File: src/rtl/async_fifo_pkg.sv
// async_fifo_pkg: shared constants and Gray/binary conversions for the async FIFO pointer blocks
package async_fifo_pkg;
    localparam int FIFO_N = 4;
    localparam int MAXW = 32;

    function automatic logic [MAXW-1:0] bin2gray(input logic [MAXW-1:0] b);
        return b ^ (b >> 1);
    endfunction

    // Zero-extended inputs make the conversion width-independent; callers cast back to their width
    function automatic logic [MAXW-1:0] gray2bin(input logic [MAXW-1:0] g);
        logic [MAXW-1:0] b;
        for (int i = 0; i < MAXW; i++) b[i] = ^(g >> i);
        return b;
    endfunction
endpackage

File: src/rtl/sync_2ff.sv
// sync_2ff: two-flop synchronizer bringing a Gray pointer into the local clock domain
module sync_2ff
    import async_fifo_pkg::*;
#(
    parameter int W = FIFO_N
) (
    input  logic         clk,
    input  logic         rst,
    input  logic [W-1:0] d,
    output logic [W-1:0] q
);
    logic [W-1:0] q1;

    always_ff @(posedge clk or posedge rst)
        if (rst) {q, q1} <= '0;
        else     {q, q1} <= {q1, d};
endmodule

File: src/rtl/wptr_full.sv
// wptr_full: write-domain pointer, Gray publish to the read side, and conservative full/almost-full flags
module wptr_full
    import async_fifo_pkg::*;
#(
    parameter int n        = FIFO_N,
    parameter int AF_LEVEL = 6
) (
    input  logic         wclk,
    input  logic         wrst,
    input  logic         winc,
    input  logic [n-1:0] rptr,
    output logic         wenable,
    output logic [n-2:0] waddr,
    output logic [n-1:0] wptr,
    output logic         wfull,
    output logic         wafull,
    output logic [n-1:0] wcount
);
    logic [n-1:0] wbin, wbinnext, wgraynext, wq2_rptr, rbin, next_count;

    sync_2ff #(.W(n)) u_sync (
        .clk(wclk),
        .rst(wrst),
        .d  (rptr),
        .q  (wq2_rptr)
    );

    always_comb begin
        wenable    = winc & ~wfull & ~wrst;
        wbinnext   = wbin + n'(winc & ~wfull);
        wgraynext  = n'(bin2gray(MAXW'(wbinnext)));
        rbin       = n'(gray2bin(MAXW'(wq2_rptr)));
        next_count = wbinnext - rbin;
    end

    assign waddr  = wbin[n-2:0];
    assign wcount = wbin - rbin;

    // Full when the next Gray pointer differs from the synced read pointer only in its top two bits
    always_ff @(posedge wclk or posedge wrst)
        if (wrst) begin
            wbin   <= '0;
            wptr   <= '0;
            wfull  <= 1'b0;
            wafull <= 1'b0;
        end else begin
            wbin   <= wbinnext;
            wptr   <= wgraynext;
            wfull  <= wgraynext == {~wq2_rptr[n-1:n-2], wq2_rptr[n-3:0]};
            wafull <= next_count >= n'(AF_LEVEL);
        end
endmodule

File: config.mk
export PLATFORM = asap7
export DESIGN_NAME = wptr_full
export DESIGN_NICKNAME = d
export VERILOG_FILES = /design/src/rtl/async_fifo_pkg.sv /design/src/rtl/sync_2ff.sv /design/src/rtl/wptr_full.sv
export SDC_FILE = /design/constraint.sdc
export NUM_CORES = 1
export LEC_CHECK = 0
export ABC_AREA = 1
export BUFFER_PORTS_ARGS = -buffer_cell BUFx3_ASAP7_75t_R
export CORE_ASPECT_RATIO = 1.75
export CORE_MARGIN = 1.2
export CORE_UTILIZATION = 35
export CORNER = TC
export CTS_BUF_LIST = BUFx2_ASAP7_75t_R BUFx4_ASAP7_75t_R BUFx8_ASAP7_75t_R
export DETAILED_ROUTE_END_ITERATION = 12
export GPL_ROUTABILITY_DRIVEN = 0
export GPL_TIMING_DRIVEN = 0
export HOLD_SLACK_MARGIN = 10.0
export SYNTH_ARGS = -nofsm -noshare
export SYNTH_HDL_FRONTEND = slang
export SYNTH_HIERARCHICAL = 1
export SYNTH_MINIMUM_KEEP_SIZE = 0
export SYNTH_SLANG_ARGS = --single-unit
File: constraint.sdc
# times in ps, capacitances in fF
create_clock -name wclk -period 928 [get_ports wclk]
set_clock_uncertainty 20 [all_clocks]
set_input_delay 46.4 -clock wclk [delete_from_list [all_inputs] [get_ports wclk]]
set_output_delay 46.4 -clock wclk [all_outputs]
set_load 2 [all_outputs]
== After elaboration in Yosys (flattened, before gate mapping) ==
Index checks and enable logic that the tools add are counted.

* Add/sub/neg operators: 3
* $lt $le $gt $ge: 1
* Equal/unequal tests: 1
* Bitwise gates (word level): 8
* Reductions and logical operators: 4

{| class="wikitable"
|+ Operator list
! kind !! count
|-
| $reduce_xor 32->1 || 4
|-
| $sub 4x4->4 || 2
|-
| $add 4x4->4 || 1
|-
| $and 1x4->4 || 1
|-
| $eq 4x4->1 || 1
|-
| $ge 4x3->1 const B || 1
|-
| $not 1->4 || 1
|-
| $xor 4x3->4 || 1
|-
| $and 1x1->1 || 2
|-
| $not 1->1 || 2
|-
| $not 2->2 || 1
|}

* Register bits after elaboration: 18
* Input port bits: 7
* Output and inout port bits: 14
* Logic and storage cells: 23

== Logic depth before layout (Yosys ltp) ==
Gate-level depths: netlist of the first run.

* Depth after elaboration: 5
* Mapped depth: 11

== Hierarchy ==
The synthesis of the first run kept the hierarchy.

{| class="wikitable"
|+ By module, submodules not included
! module !! instances !! cells an instance !! area each (µm²) !! sequential area each (µm²)
|-
| wptr_full || 1 || 85 || 10.950 || 3.412
|-
| sync_2ff || 1 || 18 || 3.732 || 3.033
|}

== Worst setup path before layout of the first run ==
Ideal clock, no wire load.

* Path kind: register -> output
* Start: register u_sync.q[2]
* End: output wcount[3]
* Arrival: 298.2 ps
* Data required time: 861.6 ps
* Path slack: 563.4 ps
* Cell stages (with the launch flop): 9
* Cells stage by stage: DFFASRHQNx1 INVx3 XOR2x1 XOR2x2 XOR2x1 AND2x2 FAx1 FAx1 XNOR2x2

* Cells in the longest elaborated chain, start to end: 2
* Elaborated cells on any way between the ends: 4
* Those cells by class: add/sub: 1; reduce/logical: 3

{| class="wikitable"
|+ RTL lines
! what !! line !! source
|-
| start: declaration || sync_2ff.sv:10 || <nowiki>output logic [W-1:0] q</nowiki>
|-
| start signal: assignment || sync_2ff.sv:16 || <nowiki>else {q, q1} <= {q1, d};</nowiki>
|-
| $reduce_xor 32->1 || async_fifo_pkg.sv:13 || <nowiki>for (int i = 0; i < MAXW; i++) b[i] = ^(g >> i);</nowiki>
|-
| $sub 4x4->4 (*) || wptr_full.sv:37 || <nowiki>assign wcount = wbin - rbin;</nowiki>
|-
| end: declaration || wptr_full.sv:17 || <nowiki>output logic [n-1:0] wcount</nowiki>
|}

Every way passes the cells marked *; elsewhere a longest branch is shown, timed or not.

== Final worst setup path of the first run ==
Same ends and word-level chain as after synthesis.

==> run summary, run 1 <==
TIMING
-----------------------------------------------------------------------------
Period Utilization, post-route .................................        0.477
Headroom to the max-slew limit .................................        0.751
Worst path setup slack after routing ...........................       485 ps
Achievable clock frequency .....................................     2260 MHz
Final-report max-slew violation count ..........................            0
Slew at the pin closest to its max-slew limit ..................      79.6 ps
Minimum clock period after layout ..............................       443 ps
Unrepaired setup endpoints after global routing ................        false
Final setup viols ..............................................            0
Fin. Hold Viols ................................................            0
Post-Route Setup TNS ...........................................         0 ps

FLOORPLAN
-----------------------------------------------------------------------------
Vert. Die Dim ..................................................      11.0 um
I/O pin total ..................................................           21
Starting density of the core ...................................        0.365
DIE WIDTH ......................................................      7.30 um
Floorplan row count ............................................           31
Core footprint .................................................   40.2 sq um
Die ar. ........................................................   80.0 sq um

PLACED DESIGN
-----------------------------------------------------------------------------
Detailed-placement wirelength estimate .........................       207 um
Number of buffers added on ports ...............................           20
DP Worst Slack .................................................       538 ps
Placed Cells ...................................................          200

CTS
-----------------------------------------------------------------------------
CTS H-tree lvls ................................................            1
Clock Pin Slew Worst Setup and Hold Paths ......................        32 ps
Worst-Skew Late Latency ........................................        45 ps
Clock Sinks ....................................................           17
CTS tree .......................................................        built
Cell at the root of the clock tree ............................. BUFx2_ASAP7_75t_R
Maximum clock insertion buffer count ...........................            2
Number of clock buffers inserted by TritonCTS ..................            3

LOGIC SYNTHESIS
-----------------------------------------------------------------------------
Synthesis Warnings .............................................           33
Sequential cell area fraction in the yosys report ..............        0.439
Most common library cells after synthesis ...................... DFFASRHQNx1_ASAP7_75t_R (17), INVx1_ASAP7_75t_R (17), NOR2x1_ASAP7_75t_R (12), INVx3_ASAP7_75t_R (9), OAI21x1_ASAP7_75t_R (9)
Area of the mapped netlist .....................................   14.7 sq um
Share of Yosys cell area claimed by the top area cell type .....        0.439
Post-synthesis sequential element count ........................           17
Ranking of synthesized cells by area ........................... DFFASRHQNx1_ASAP7_75t_R (44%), NOR2x1_ASAP7_75t_R (7.1%), OAI21x1_ASAP7_75t_R (7.1%)
Synth async-reset ratio ........................................         1.00
Unique masters post-synth ......................................           22
Syn avg cell area ..............................................  0.143 sq um
Most common flop cell mapped by yosys .......................... DFFASRHQNx1_ASAP7_75t_R
Leading area contributor after synthesis ....................... DFFASRHQNx1_ASAP7_75t_R
Number of instances in the synthesized netlist .................          103

CRITICAL PATH
-----------------------------------------------------------------------------
Worst-path maximum fanout ......................................            3
Worst endpoint data arrival time ...............................       376 ps
Endpoint type of the worst setup path ..........................   output pin
Data required time at the worst endpoint .......................       862 ps
Crit Reg-Reg Endpoint .......................................... wafull$_DFF_PP0_
Worst Setup Path Type ..........................................   reg -> out
Critical register-to-register path startpoint .................. u_sync/q[2]$_DFF_PP0_
Worst reg2reg path depth .......................................           10
Launching element type of the critical path ....................         flop
Worst reg2reg setup slack ......................................       555 ps

POWER
-----------------------------------------------------------------------------
Net load switching power .......................................      57.4 uW
Pwr/cell area .................................................. 6280 nW/um^2
Leak pwr .......................................................    0.0120 uW
Max VDD drop ...................................................    0.00211 V
Internal power .................................................      69.5 uW
Part of the total power dissipated in sequential elements ......        0.249
Portion of total power attributed to the clock network .........        0.090
Relative contribution of combinational cells to total power ....        0.662
Net switching share of the total power .........................        0.453

RUN STATUS
-----------------------------------------------------------------------------
Run status ..................................................... finished clean

LAYOUT
-----------------------------------------------------------------------------
Ant. Diodes ....................................................            0
Core Util, Final ...............................................        0.502
Final #Nets ....................................................          168
Number of standard cells in the final layout excluding fillers .          218
Fraction of final layout cells sized beyond drive strength 1 ...        0.391
Area growth from synthesis to final layout .....................        37.6%

GLOBAL ROUTING
-----------------------------------------------------------------------------
Overall routing resource usage .................................       0.0414
Global-route wire length before repair .........................       413 um
Remaining Overflow, GRT ........................................            0
Pin count of the biggest net entering global routing ...........           11
Vias in the first global route .................................          980

ROUTING
-----------------------------------------------------------------------------
WL final .......................................................       246 um
Detail Route M4 WL .............................................        11 um
Number of nets with antenna violations after routing ...........            0
Average via count per standard cell ............................         4.33
Iteration-0 DRC Markers ........................................           10
Via count ......................................................          943
First-pass detailed-route iteration total ......................            2
M3 WL ..........................................................       149 um
DRT M2 WL ......................................................        74 um
DRC viols ......................................................            0
Average wire per standard cell .................................      1.13 um

RUN
-----------------------------------------------------------------------------
Number of maximum-capacitance constraint violations ............            0

WORST HOLD PATH
-----------------------------------------------------------------------------
Worst Hold Class ...............................................  in -> async

## worst max-delay path by stage
| stage | startpoint | to |
|---|---|---|
| CTS | u_sync/q[2]$_DFF_PP0_ | wcount[3] |
| global placement | u_sync/q[2]$_DFF_PP0_ | wcount[3] |
| finish | u_sync/q[2]$_DFF_PP0_ | wcount[3] |
| global route | u_sync/q[2]$_DFF_PP0_ | wcount[3] |
| floorplan | u_sync/q[2]$_DFF_PP0_ | wcount[3] |
| detailed placement | u_sync/q[2]$_DFF_PP0_ | wcount[3] |
## area by class of cell
type	instances	area [sq um]
multi-input combinational	54	6.46
tap	62	1.81
inverter	28	1.52
buffer	2	0.175
tie	17	0.744
clock buffer	4	0.292
sequential	17	6.44
fill	233	20.0
timing repair buffer	34	2.77
## cell usage in the layout, fill, tap and decap left out, types with 2 or more instances in the layout
| master | count |
|---|---|
| TIEHIx1_ASAP7_75t_R | 17 |
| XOR2x2_ASAP7_75t_R | 3 |
| FAx1_ASAP7_75t_R | 4 |
| OAI21x1_ASAP7_75t_R | 9 |
| XOR2x1_ASAP7_75t_R | 3 |
| NAND2x1_ASAP7_75t_R | 5 |
| AND3x1_ASAP7_75t_R | 3 |
| INVx2_ASAP7_75t_R | 2 |
| AND2x2_ASAP7_75t_R | 3 |
| DFFASRHQNx1_ASAP7_75t_R | 17 |
| BUFx2_ASAP7_75t_R | 18 |
| INVx3_ASAP7_75t_R | 9 |
| AOI21x1_ASAP7_75t_R | 4 |
| NOR3x1_ASAP7_75t_R | 2 |
| INVx1_ASAP7_75t_R | 17 |
| NOR2x1_ASAP7_75t_R | 12 |
| BUFx3_ASAP7_75t_R | 22 |
## cell families after synthesis
logic type	Yosys count	share of synthesized area
xor gates and xnor gates	7	0.0794
DFF	17	0.439
other	2	0.00596
AOI/OAI and AO/OA	14	0.109
and+or+nand+nor	29	0.196
buffers and inverters	30	0.115
adders and majority gates	4	0.0556
## registers in the layout, indices dropped and copies added, names as in the netlist
| signal | flops |
|---|---|
| wfull | 1 |
| wbin | 4 |
| wptr | 3 |
| u_sync/q | 4 |
| wafull | 1 |
| u_sync/q1 | 4 |
## power groups by stage
stage | Combinational (uW) | Sequential, uW | Clock (uW)
final | 84.0 | 31.6 | 11.4
after floorplan | 62.7 | 32.0 | 0
after global placement | 82.7 | 32.2 | 0
after detailed placement | 84.1 | 32.3 | 0
after global routing | 88.7 | 31.9 | 12.4
after CTS | 85.2 | 31.6 | 11.7
## critical path, cell delays in order, from the launching register on
cell and delay (ps):
DFFASRHQNx1_ASAP7_75t_R 67, INVx3_ASAP7_75t_R 14, XOR2x1_ASAP7_75t_R 28, XOR2x2_ASAP7_75t_R 44
XOR2x1_ASAP7_75t_R 35, AND2x2_ASAP7_75t_R 30, FAx1_ASAP7_75t_R 22, FAx1_ASAP7_75t_R 31
XNOR2x2_ASAP7_75t_R 42, BUFx3_ASAP7_75t_R 19
## stage by stage
step	hold WS [ps]	power, uW	area [sq um]
6_report	10.1	127	20.2
4_1_cts	12.6	128	20.2
3_5_place_dp	30.5	116	18.9
3_3_place_gp	30.5	115	18.9
2_1_floorplan	11.1	94.6	15.3
5_1_grt	11.1	133	20.2
## layer usage
layer	part of all wire	track usage
M7	0	0
M6	0	0
M5	0.045	0.0174
M4	0.045	0.0135
M3	0.61	0.0992
M2	0.30	0.0672
## repair_timing
action,4_1_cts,5_1_grt
setup buffers,0,0
hold endpoints to repair,21,0
gates resized for setup,0,0
hold buffers,14,0
Power figures use the tool's default switching activity.
==> inputs of run 2 (changes only) <==
==> constraint.sdc (replaced) <==
# times in ps, capacitances in fF
create_clock -name wclk -period 460 [get_ports wclk]
set_clock_uncertainty 20 [all_clocks]
set_input_delay 23 -clock wclk [delete_from_list [all_inputs] [get_ports wclk]]
set_output_delay 23 -clock wclk [all_outputs]
set_load 2 [all_outputs]
==> run summary, run 2 (synthesis gave the netlist of run 1 again) <==
RUN STATUS
---------------------------------------------------------------------------
Run status ................................................... finished clean

WORST HOLD PATH
---------------------------------------------------------------------------
Worst Hold Class .............................................    in -> reg
Beginning of the worst hold path .............................         winc
Sink of the worst hold path .................................. wbin[0]$_DFF_PP0_
Hold path cells ..............................................            5

ROUTING
---------------------------------------------------------------------------
DRT M2 WL ....................................................        79 um   +6.8%
Average wire per standard cell ...............................      1.17 um   +4.0%
First-pass detailed-route iteration total ....................            4   +2
Via count ....................................................          989   +4.9%
Detail Route M4 WL ...........................................        14 um   +27%
Average via count per standard cell ..........................         4.40   +1.6%
Iteration-0 DRC Markers ......................................           16   +6
DRC viols ....................................................            0   unchanged
WL final .....................................................       264 um   +7.3%
Number of nets with antenna violations after routing .........            0   unchanged
M3 WL ........................................................       158 um   +6.0%

CRITICAL PATH
---------------------------------------------------------------------------
Worst reg2reg path depth .....................................           10   unchanged
Launching element type of the critical path ..................         flop
Worst-path maximum fanout ....................................            3   unchanged
Critical register-to-register path startpoint ................ u_sync/q[2]$_DFF_PP0_
Worst Setup Path Type ........................................   reg -> out
Worst endpoint data arrival time .............................       377 ps   about the same
Crit Reg-Reg Endpoint ........................................ wafull$_DFF_PP0_
Endpoint type of the worst setup path ........................   output pin
Data required time at the worst endpoint .....................       417 ps   -445 ps
Worst reg2reg setup slack ....................................        87 ps   -468 ps

FLOORPLAN
---------------------------------------------------------------------------
Core footprint ...............................................   40.2 sq um   unchanged
Floorplan row count ..........................................           31   unchanged
Vert. Die Dim ................................................      11.0 um   unchanged
I/O pin total ................................................           21   unchanged
Starting density of the core .................................        0.365   unchanged
DIE WIDTH ....................................................      7.30 um   unchanged
Die ar. ......................................................   80.0 sq um   unchanged

LAYOUT
---------------------------------------------------------------------------
Ant. Diodes ..................................................            0   unchanged
Area of all placed cells without fillers .....................   20.7 sq um   +2.5%
Number of fillers in the final layout ........................          239   +2.6%
Area growth from synthesis to final layout ...................        41.1%
Commonest cells after routing, fill and taps aside ........... BUFx2_ASAP7_75t_R (25), BUFx3_ASAP7_75t_R (22), INVx1_ASAP7_75t_R (17), DFFASRHQNx1_ASAP7_75t_R (17), TIEHIx1_ASAP7_75t_R (17)
Fraction of final layout cells sized beyond drive strength 1 .        0.417   +0.0262
Final #Nets ..................................................          175   +4.2%
Most common cell after layout, fill and taps aside ........... BUFx2_ASAP7_75t_R

TIMING
---------------------------------------------------------------------------
Headroom to the max-slew limit ...............................        0.744   -0.00674
Unrepaired setup endpoints after global routing ..............        false
Fin. Hold Viols ..............................................            0   unchanged
Minimum clock period after layout ............................       420 ps
Period Utilization, post-route ...............................        0.913
Achievable clock frequency ...................................     2380 MHz
Slew at the pin closest to its max-slew limit ................      81.8 ps   +2.16 ps
Hold slack final .............................................      20.4 ps   +10.3 ps
Final setup viols ............................................            0   unchanged
Post-Route Setup TNS .........................................         0 ps   unchanged
Final-report max-slew violation count ........................            0   unchanged

CTS
---------------------------------------------------------------------------
CTS H-tree lvls ..............................................            1   unchanged
Clock Pin Slew Worst Setup and Hold Paths ....................        31 ps   about the same
Maximum clock insertion buffer count .........................            2   unchanged
Worst-Skew Late Latency ......................................        44 ps   about the same
Clock Sinks ..................................................           17   unchanged
Cell at the root of the clock tree ........................... BUFx2_ASAP7_75t_R
Post-CTS Repair Setup Buffers ................................            0   unchanged
Number of clock buffers inserted by TritonCTS ................            3   unchanged
CTS tree .....................................................        built

PLACED DESIGN
---------------------------------------------------------------------------
Instance area at placement ...................................   18.9 sq um   unchanged
Detailed-placement wirelength estimate .......................       207 um   unchanged
Number of buffers added on ports .............................           20   unchanged

POWER
---------------------------------------------------------------------------
Leak pwr .....................................................    0.0125 uW   +4.0%
Pwr/cell area ................................................ 12400 nW/um^2   +98%
Max VDD drop .................................................    0.00425 V   +100%

GLOBAL ROUTING
---------------------------------------------------------------------------
Global-route wire length before repair .......................       438 um   +6.1%
Pin count of the biggest net entering global routing .........           11   unchanged
Overall routing resource usage ...............................       0.0441   +0.00270
Vias in the first global route ...............................         1037   +5.8%
Remaining Overflow, GRT ......................................            0   unchanged

RUN
---------------------------------------------------------------------------
Number of maximum-capacitance constraint violations ..........            0   unchanged

[run 2: worst max path at each step]
stage                          startpoint          endpoint  cells past startpoint
finish              u_sync/q[2]$_DFF_PP0_         wcount[3]                      9
global route        u_sync/q[2]$_DFF_PP0_         wcount[3]                      9
CTS                 u_sync/q[2]$_DFF_PP0_         wcount[3]                      9
detailed placement  u_sync/q[2]$_DFF_PP0_  wafull$_DFF_PP0_                     10
global placement    u_sync/q[2]$_DFF_PP0_  wafull$_DFF_PP0_                     10
floorplan           u_sync/q[2]$_DFF_PP0_  wafull$_DFF_PP0_                     10
[run 2: per-stage QoR]
stage / cells / worst slack (ps) / utilization / power, uW
after floorplan: 118 / 100 / - / 191
after global placement: 200 / 88.2 / 0.470 / 232
after detailed placement: 200 / 83.9 / 0.470 / 235
after CTS: 225 / 38.4 / 0.515 / 260
after global routing: 225 / 24.9 / 0.515 / 269
final: 225 / 40.2 / 0.515 / 257
[run 2: area by class of cell]
cell class | count | area [sq um] | share of cell area
Clock buffer | 4 | 0.292 | 0.0141
Tie cell | 17 | 0.744 | 0.0359
Sequential cell | 17 | 6.44 | 0.311
Buffer | 2 | 0.175 | 0.00844
Inverter | 28 | 1.52 | 0.0732
Timing Repair Buffer | 41 | 3.28 | 0.158
Tap cell | 62 | 1.81 | 0.0873
Multi-Input combinational cell | 54 | 6.46 | 0.312
[run 2: power by group]
group	switching (uW)	total, uW	internal, uW
Clock	14.0	22.9	8.89
Combinational	94.9	170	75.6
Sequential	7.30	63.7	56.4
[run 2: what timing repair did]
item                      4_1_cts  5_1_grt
hold endpoints to repair       23        0
resized for setup               0        0
hold buffers                   21        0
[run 2: per-layer routing]
metal	vias to the layer above	share of wire	GRT usage
M1	387	-	-
M2	558	0.30	0.0696
M3	31	0.60	0.108
M4	13	0.053	0.0146
M5	0	0.042	0.0174
M6	0	0	0
M7	-	0	0
[run 2: critical path, stage by stage (launching register included)]
cell and delay [ps]:
DFFASRHQNx1_ASAP7_75t_R 67, INVx3_ASAP7_75t_R 14, XOR2x1_ASAP7_75t_R 28, XOR2x2_ASAP7_75t_R 44, XOR2x1_ASAP7_75t_R 35, AND2x2_ASAP7_75t_R 29
FAx1_ASAP7_75t_R 22, FAx1_ASAP7_75t_R 31, XNOR2x2_ASAP7_75t_R 42, BUFx3_ASAP7_75t_R 19
==> inputs of run 3 (changes only) <==
--- a/config.mk
+++ b/config.mk
@@ -5,7 +5,7 @@
 export SDC_FILE = /design/constraint.sdc
 export NUM_CORES = 1
 export LEC_CHECK = 0
-export ABC_AREA = 1
+export ABC_AREA = 0
 export BUFFER_PORTS_ARGS = -buffer_cell BUFx3_ASAP7_75t_R
 export CORE_ASPECT_RATIO = 1.75
 export CORE_MARGIN = 1.2
==> constraint.sdc (replaced) <==
# times in ps, capacitances in fF
create_clock -name wclk -period 410 [get_ports wclk]
set_clock_uncertainty 20 [all_clocks]
set_input_delay 20.5 -clock wclk [delete_from_list [all_inputs] [get_ports wclk]]
set_output_delay 20.5 -clock wclk [all_outputs]
set_load 2 [all_outputs]
==> run summary, run 3 <==
CTS
---------------------------------------------------------------------------
Clock Pin Slew Worst Setup and Hold Paths ....................        30 ps   -2 ps
Clock Sinks ..................................................           17   unchanged
Number of clock buffers inserted by TritonCTS ................            3   unchanged
Cell at the root of the clock tree ........................... BUFx2_ASAP7_75t_R
Worst-Skew Late Latency ......................................        44 ps   about the same
Maximum clock insertion buffer count .........................            2   unchanged
CTS H-tree lvls ..............................................            1   unchanged
CTS tree .....................................................        built

LAYOUT
---------------------------------------------------------------------------
Ant. Diodes ..................................................            0   unchanged
Number of fillers in the final layout ........................          192   -20%
Final #Nets ..................................................          159   -9.1%
Most common cell after layout, fill and taps aside ........... BUFx2_ASAP7_75t_R
Commonest cells after routing, fill and taps aside ........... BUFx2_ASAP7_75t_R (26), BUFx3_ASAP7_75t_R (25), DFFASRHQNx1_ASAP7_75t_R (17), TIEHIx1_ASAP7_75t_R (17), INVx1_ASAP7_75t_R (13)
Area growth from synthesis to final layout ...................        50.4%
Area of all placed cells without fillers .....................   19.6 sq um   -5.3%
Fraction of final layout cells sized beyond drive strength 1 .        0.537   +0.120
Core Util, Final .............................................        0.552   +0.0371

ROUTING
---------------------------------------------------------------------------
Via count ....................................................          848   -14%
Average via count per standard cell ..........................         4.14   -5.9%
Iteration-0 DRC Markers ......................................           15   -1
Average wire per standard cell ...............................      1.08 um   -8.1%
WL final .....................................................       221 um   -16%
DRC viols ....................................................            0   unchanged
First-pass detailed-route iteration total ....................            2   -2
Number of nets with antenna violations after routing .........            0   unchanged

POWER
---------------------------------------------------------------------------
Net load switching power .....................................       111 uW   -4.5%
Internal power ...............................................       176 uW   +25%
Part of the total power dissipated in sequential elements ....        0.270   +0.022
Max VDD drop .................................................    0.00403 V   -5.1%
Portion of total power attributed to the clock network .......        0.087   -0.002
Relative contribution of combinational cells to total power ..        0.643   -0.020
Leak pwr .....................................................    0.0123 uW   -1.6%
Net switching share of the total power .......................        0.386   -0.0655
Pwr/cell area ................................................ 14600 nW/um^2   +18%

CRITICAL PATH
---------------------------------------------------------------------------
Delay-heaviest family, CP .................................... XOR/XNOR gates
Critical path cell sequence .................................. INVx3, XNOR2x1, XNOR2x2, XNOR2x1, NOR2x1, FAx1, FAx1, XNOR2x2, BUFx6f
Critical register-to-register path startpoint ................ u_sync/q[3]$_DFF_PP0_
Worst path slowest cell ...................................... DFFASRHQNx1_ASAP7_75t_R
Crit Reg-Reg Endpoint ........................................ wafull$_DFF_PP0_
Largest stage delay on the critical path .....................        69 ps   +2 ps
Source of the critical timing path ........................... u_sync/q[3]$_DFF_PP0_
Worst reg2reg path depth .....................................           10   unchanged
Worst Setup Path Type ........................................   reg -> out
Worst-path maximum fanout ....................................            3   unchanged
Endpoint type of the worst setup path ........................   output pin
Number of cells on the critical path .........................            9   unchanged
Buf/Inv on CP ................................................            2   unchanged
Critical path capture point ..................................    wcount[3]
Worst endpoint data arrival time .............................       361 ps   -16 ps
Worst reg2reg setup slack ....................................        54 ps   -33 ps
Data required time at the worst endpoint .....................       370 ps   -47 ps
Launching element type of the critical path ..................         flop

LOGIC SYNTHESIS
---------------------------------------------------------------------------
Sequential cell area fraction in the yosys report ............        0.494   +0.0555
Syn avg cell area ............................................  0.163 sq um   +14%
Synthesis Warnings ...........................................           33   unchanged
Ranking of synthesized cells by area ......................... DFFASRHQNx1_ASAP7_75t_R (49%), XNOR2x2_ASAP7_75t_R (8.6%), XNOR2x1_ASAP7_75t_R (8.1%)
Number of instances in the synthesized netlist ...............           80   -22%
Most common flop cell mapped by yosys ........................ DFFASRHQNx1_ASAP7_75t_R
Most common library cells after synthesis .................... DFFASRHQNx1_ASAP7_75t_R (17), INVx1_ASAP7_75t_R (13), INVx3_ASAP7_75t_R (9), XNOR2x2_ASAP7_75t_R (7), XNOR2x1_ASAP7_75t_R (6)
Synth async-reset ratio ......................................         1.00   unchanged
Area of the mapped netlist ...................................   13.0 sq um   -11%
Leading area contributor after synthesis ..................... DFFASRHQNx1_ASAP7_75t_R
Unique masters post-synth ....................................           18   -18%
Most common cell in the netlist .............................. DFFASRHQNx1_ASAP7_75t_R
Share of Yosys cell area claimed by the top area cell type ...        0.494   +0.0555
Post-synthesis sequential element count ......................           17   unchanged

TIMING
---------------------------------------------------------------------------
Final-report max-slew violation count ........................            0   unchanged
Period Utilization, post-route ...............................        0.979
Headroom to the max-slew limit ...............................        0.773   +0.0284
Unrepaired setup endpoints after global routing ..............         true
Final setup viols ............................................            0   unchanged
Slew at the pin closest to its max-slew limit ................      72.7 ps   -9.10 ps
Achievable clock frequency ...................................     2490 MHz
Minimum clock period after layout ............................       402 ps
Post-Route Setup TNS .........................................         0 ps   unchanged
Fin. Hold Viols ..............................................            0   unchanged

FLOORPLAN
---------------------------------------------------------------------------
Core footprint ...............................................   35.5 sq um   -12%
Starting density of the core .................................        0.367   +0.00202
Floorplan row count ..........................................           29   -6.5%
Die ar. ......................................................   73.4 sq um   -8.2%
Vert. Die Dim ................................................      10.5 um   -4.5%
I/O pin total ................................................           21   unchanged
DIE WIDTH ....................................................      7.01 um   -3.9%

RUN
---------------------------------------------------------------------------
Number of maximum-capacitance constraint violations ..........            0   unchanged

GLOBAL ROUTING
---------------------------------------------------------------------------
Vias in the first global route ...............................          924   -11%
Pin count of the biggest net entering global routing .........           10   -1
Global-route wire length before repair .......................       384 um   -12%
Overall routing resource usage ...............................       0.0404   -0.00370
Remaining Overflow, GRT ......................................            0   unchanged

WORST HOLD PATH
---------------------------------------------------------------------------
Hold path cells ..............................................            5   unchanged
Worst Hold Class .............................................    in -> reg

PLACED DESIGN
---------------------------------------------------------------------------
Detailed-placement wirelength estimate .......................       171 um   -17%
Instance area at placement ...................................   17.1 sq um   -9.3%
Number of buffers added on ports .............................           20   unchanged

RUN STATUS
---------------------------------------------------------------------------
Run status ................................................... finished clean

run 3: logic make-up (layout without fill, tap and decap cells):
kind of cell / Yosys count / in the layout / synth area share
simple gates: 15 / 15 / 0.107
fa+ha+maj: 4 / 4 / 0.0626
xor+xnor: 15 / 15 / 0.191
other cells: 2 / 17 / 0.00671
compound gates: 5 / 5 / 0.0436
buf+inv: 22 / 74 / 0.0940
flops: 17 / 17 / 0.494
run 3: per-layer routing:
layer  vias up  share of wire  track usage  wire length, um
M7           -              0            0                0
M6           0              0            0                0
M5           0          0.032       0.0135                7
M2         483           0.31       0.0667               69
M4           9          0.063       0.0191               14
M1         325              -            -                -
M3          31           0.59       0.0953              130
run 3: worst min path at each step:
stage,endpoint,slack (ps),start
after global routing,u_sync/q1[1]$_DFF_PP0_,17,rptr[1]
after floorplan,u_sync/q1[0]$_DFF_PP0_,-15,wrst
after global placement,u_sync/q1[2]$_DFF_PP0_,5,rptr[2]
after detailed placement,u_sync/q1[3]$_DFF_PP0_,5,rptr[3]
final,u_sync/q1[1]$_DFF_PP0_,19,rptr[1]
after CTS,u_sync/q1[0]$_DFF_PP0_,18,rptr[0]
run 3: worst reg2reg max path: stages (launching register included):
cell,delay [ps]
DFFASRHQNx1_ASAP7_75t_R,69
INVx3_ASAP7_75t_R,14
XNOR2x1_ASAP7_75t_R,26
XNOR2x2_ASAP7_75t_R,42
XNOR2x1_ASAP7_75t_R,27
OR2x2_ASAP7_75t_R,28
FAx1_ASAP7_75t_R,20
INVx1_ASAP7_75t_R,17
FAx1_ASAP7_75t_R,25
XNOR2x2_ASAP7_75t_R,43
OAI21x1_ASAP7_75t_R,8
run 3: repair_timing:
action,CTS,global route
cloned,0,0
gates resized for setup,1,0
hold buffers,22,0
hold endpoints to repair,23,0
endpoints found under the setup margin,2,2
pin swaps,5,1
setup buffers,4,2
run 3: layout make-up:
class                      instances  area, sq um  area share
sequential                        17         6.44       0.329
multi-input combinational         39         5.28       0.269
timing repair buffer              48         3.94       0.201
tap                               58         1.69      0.0862
inverter                          22         1.22      0.0625
tie                               17        0.744      0.0379
clock buffer                       4        0.292      0.0149
run 3: through the flow:
| step | power, uW | hold WS [ps] | instances | worst slack, ps |
|---|---|---|---|---|
| 2_1_floorplan | 207 | -14.8 | 95 | 31.8 |
| 3_3_place_gp | 254 | 4.58 | 173 | 22.5 |
| 3_5_place_dp | 256 | 4.62 | 173 | 20.1 |
| 4_1_cts | 289 | 17.9 | 203 | -4.19 |
| 5_1_grt | 299 | 16.6 | 205 | -6.34 |
| 6_report | 287 | 19.2 | 205 | 8.45 |
run 3: power groups by stage:
stage / clock (uW) / combinational (uW) / sequential, uW
2_1_floorplan: 0 / 130 / 77.5
3_3_place_gp: 0 / 175 / 78.7
3_5_place_dp: 0 / 176 / 79.3
4_1_cts: 25.4 / 186 / 77.8
5_1_grt: 27.3 / 193 / 78.7
6_report: 25.0 / 185 / 77.6
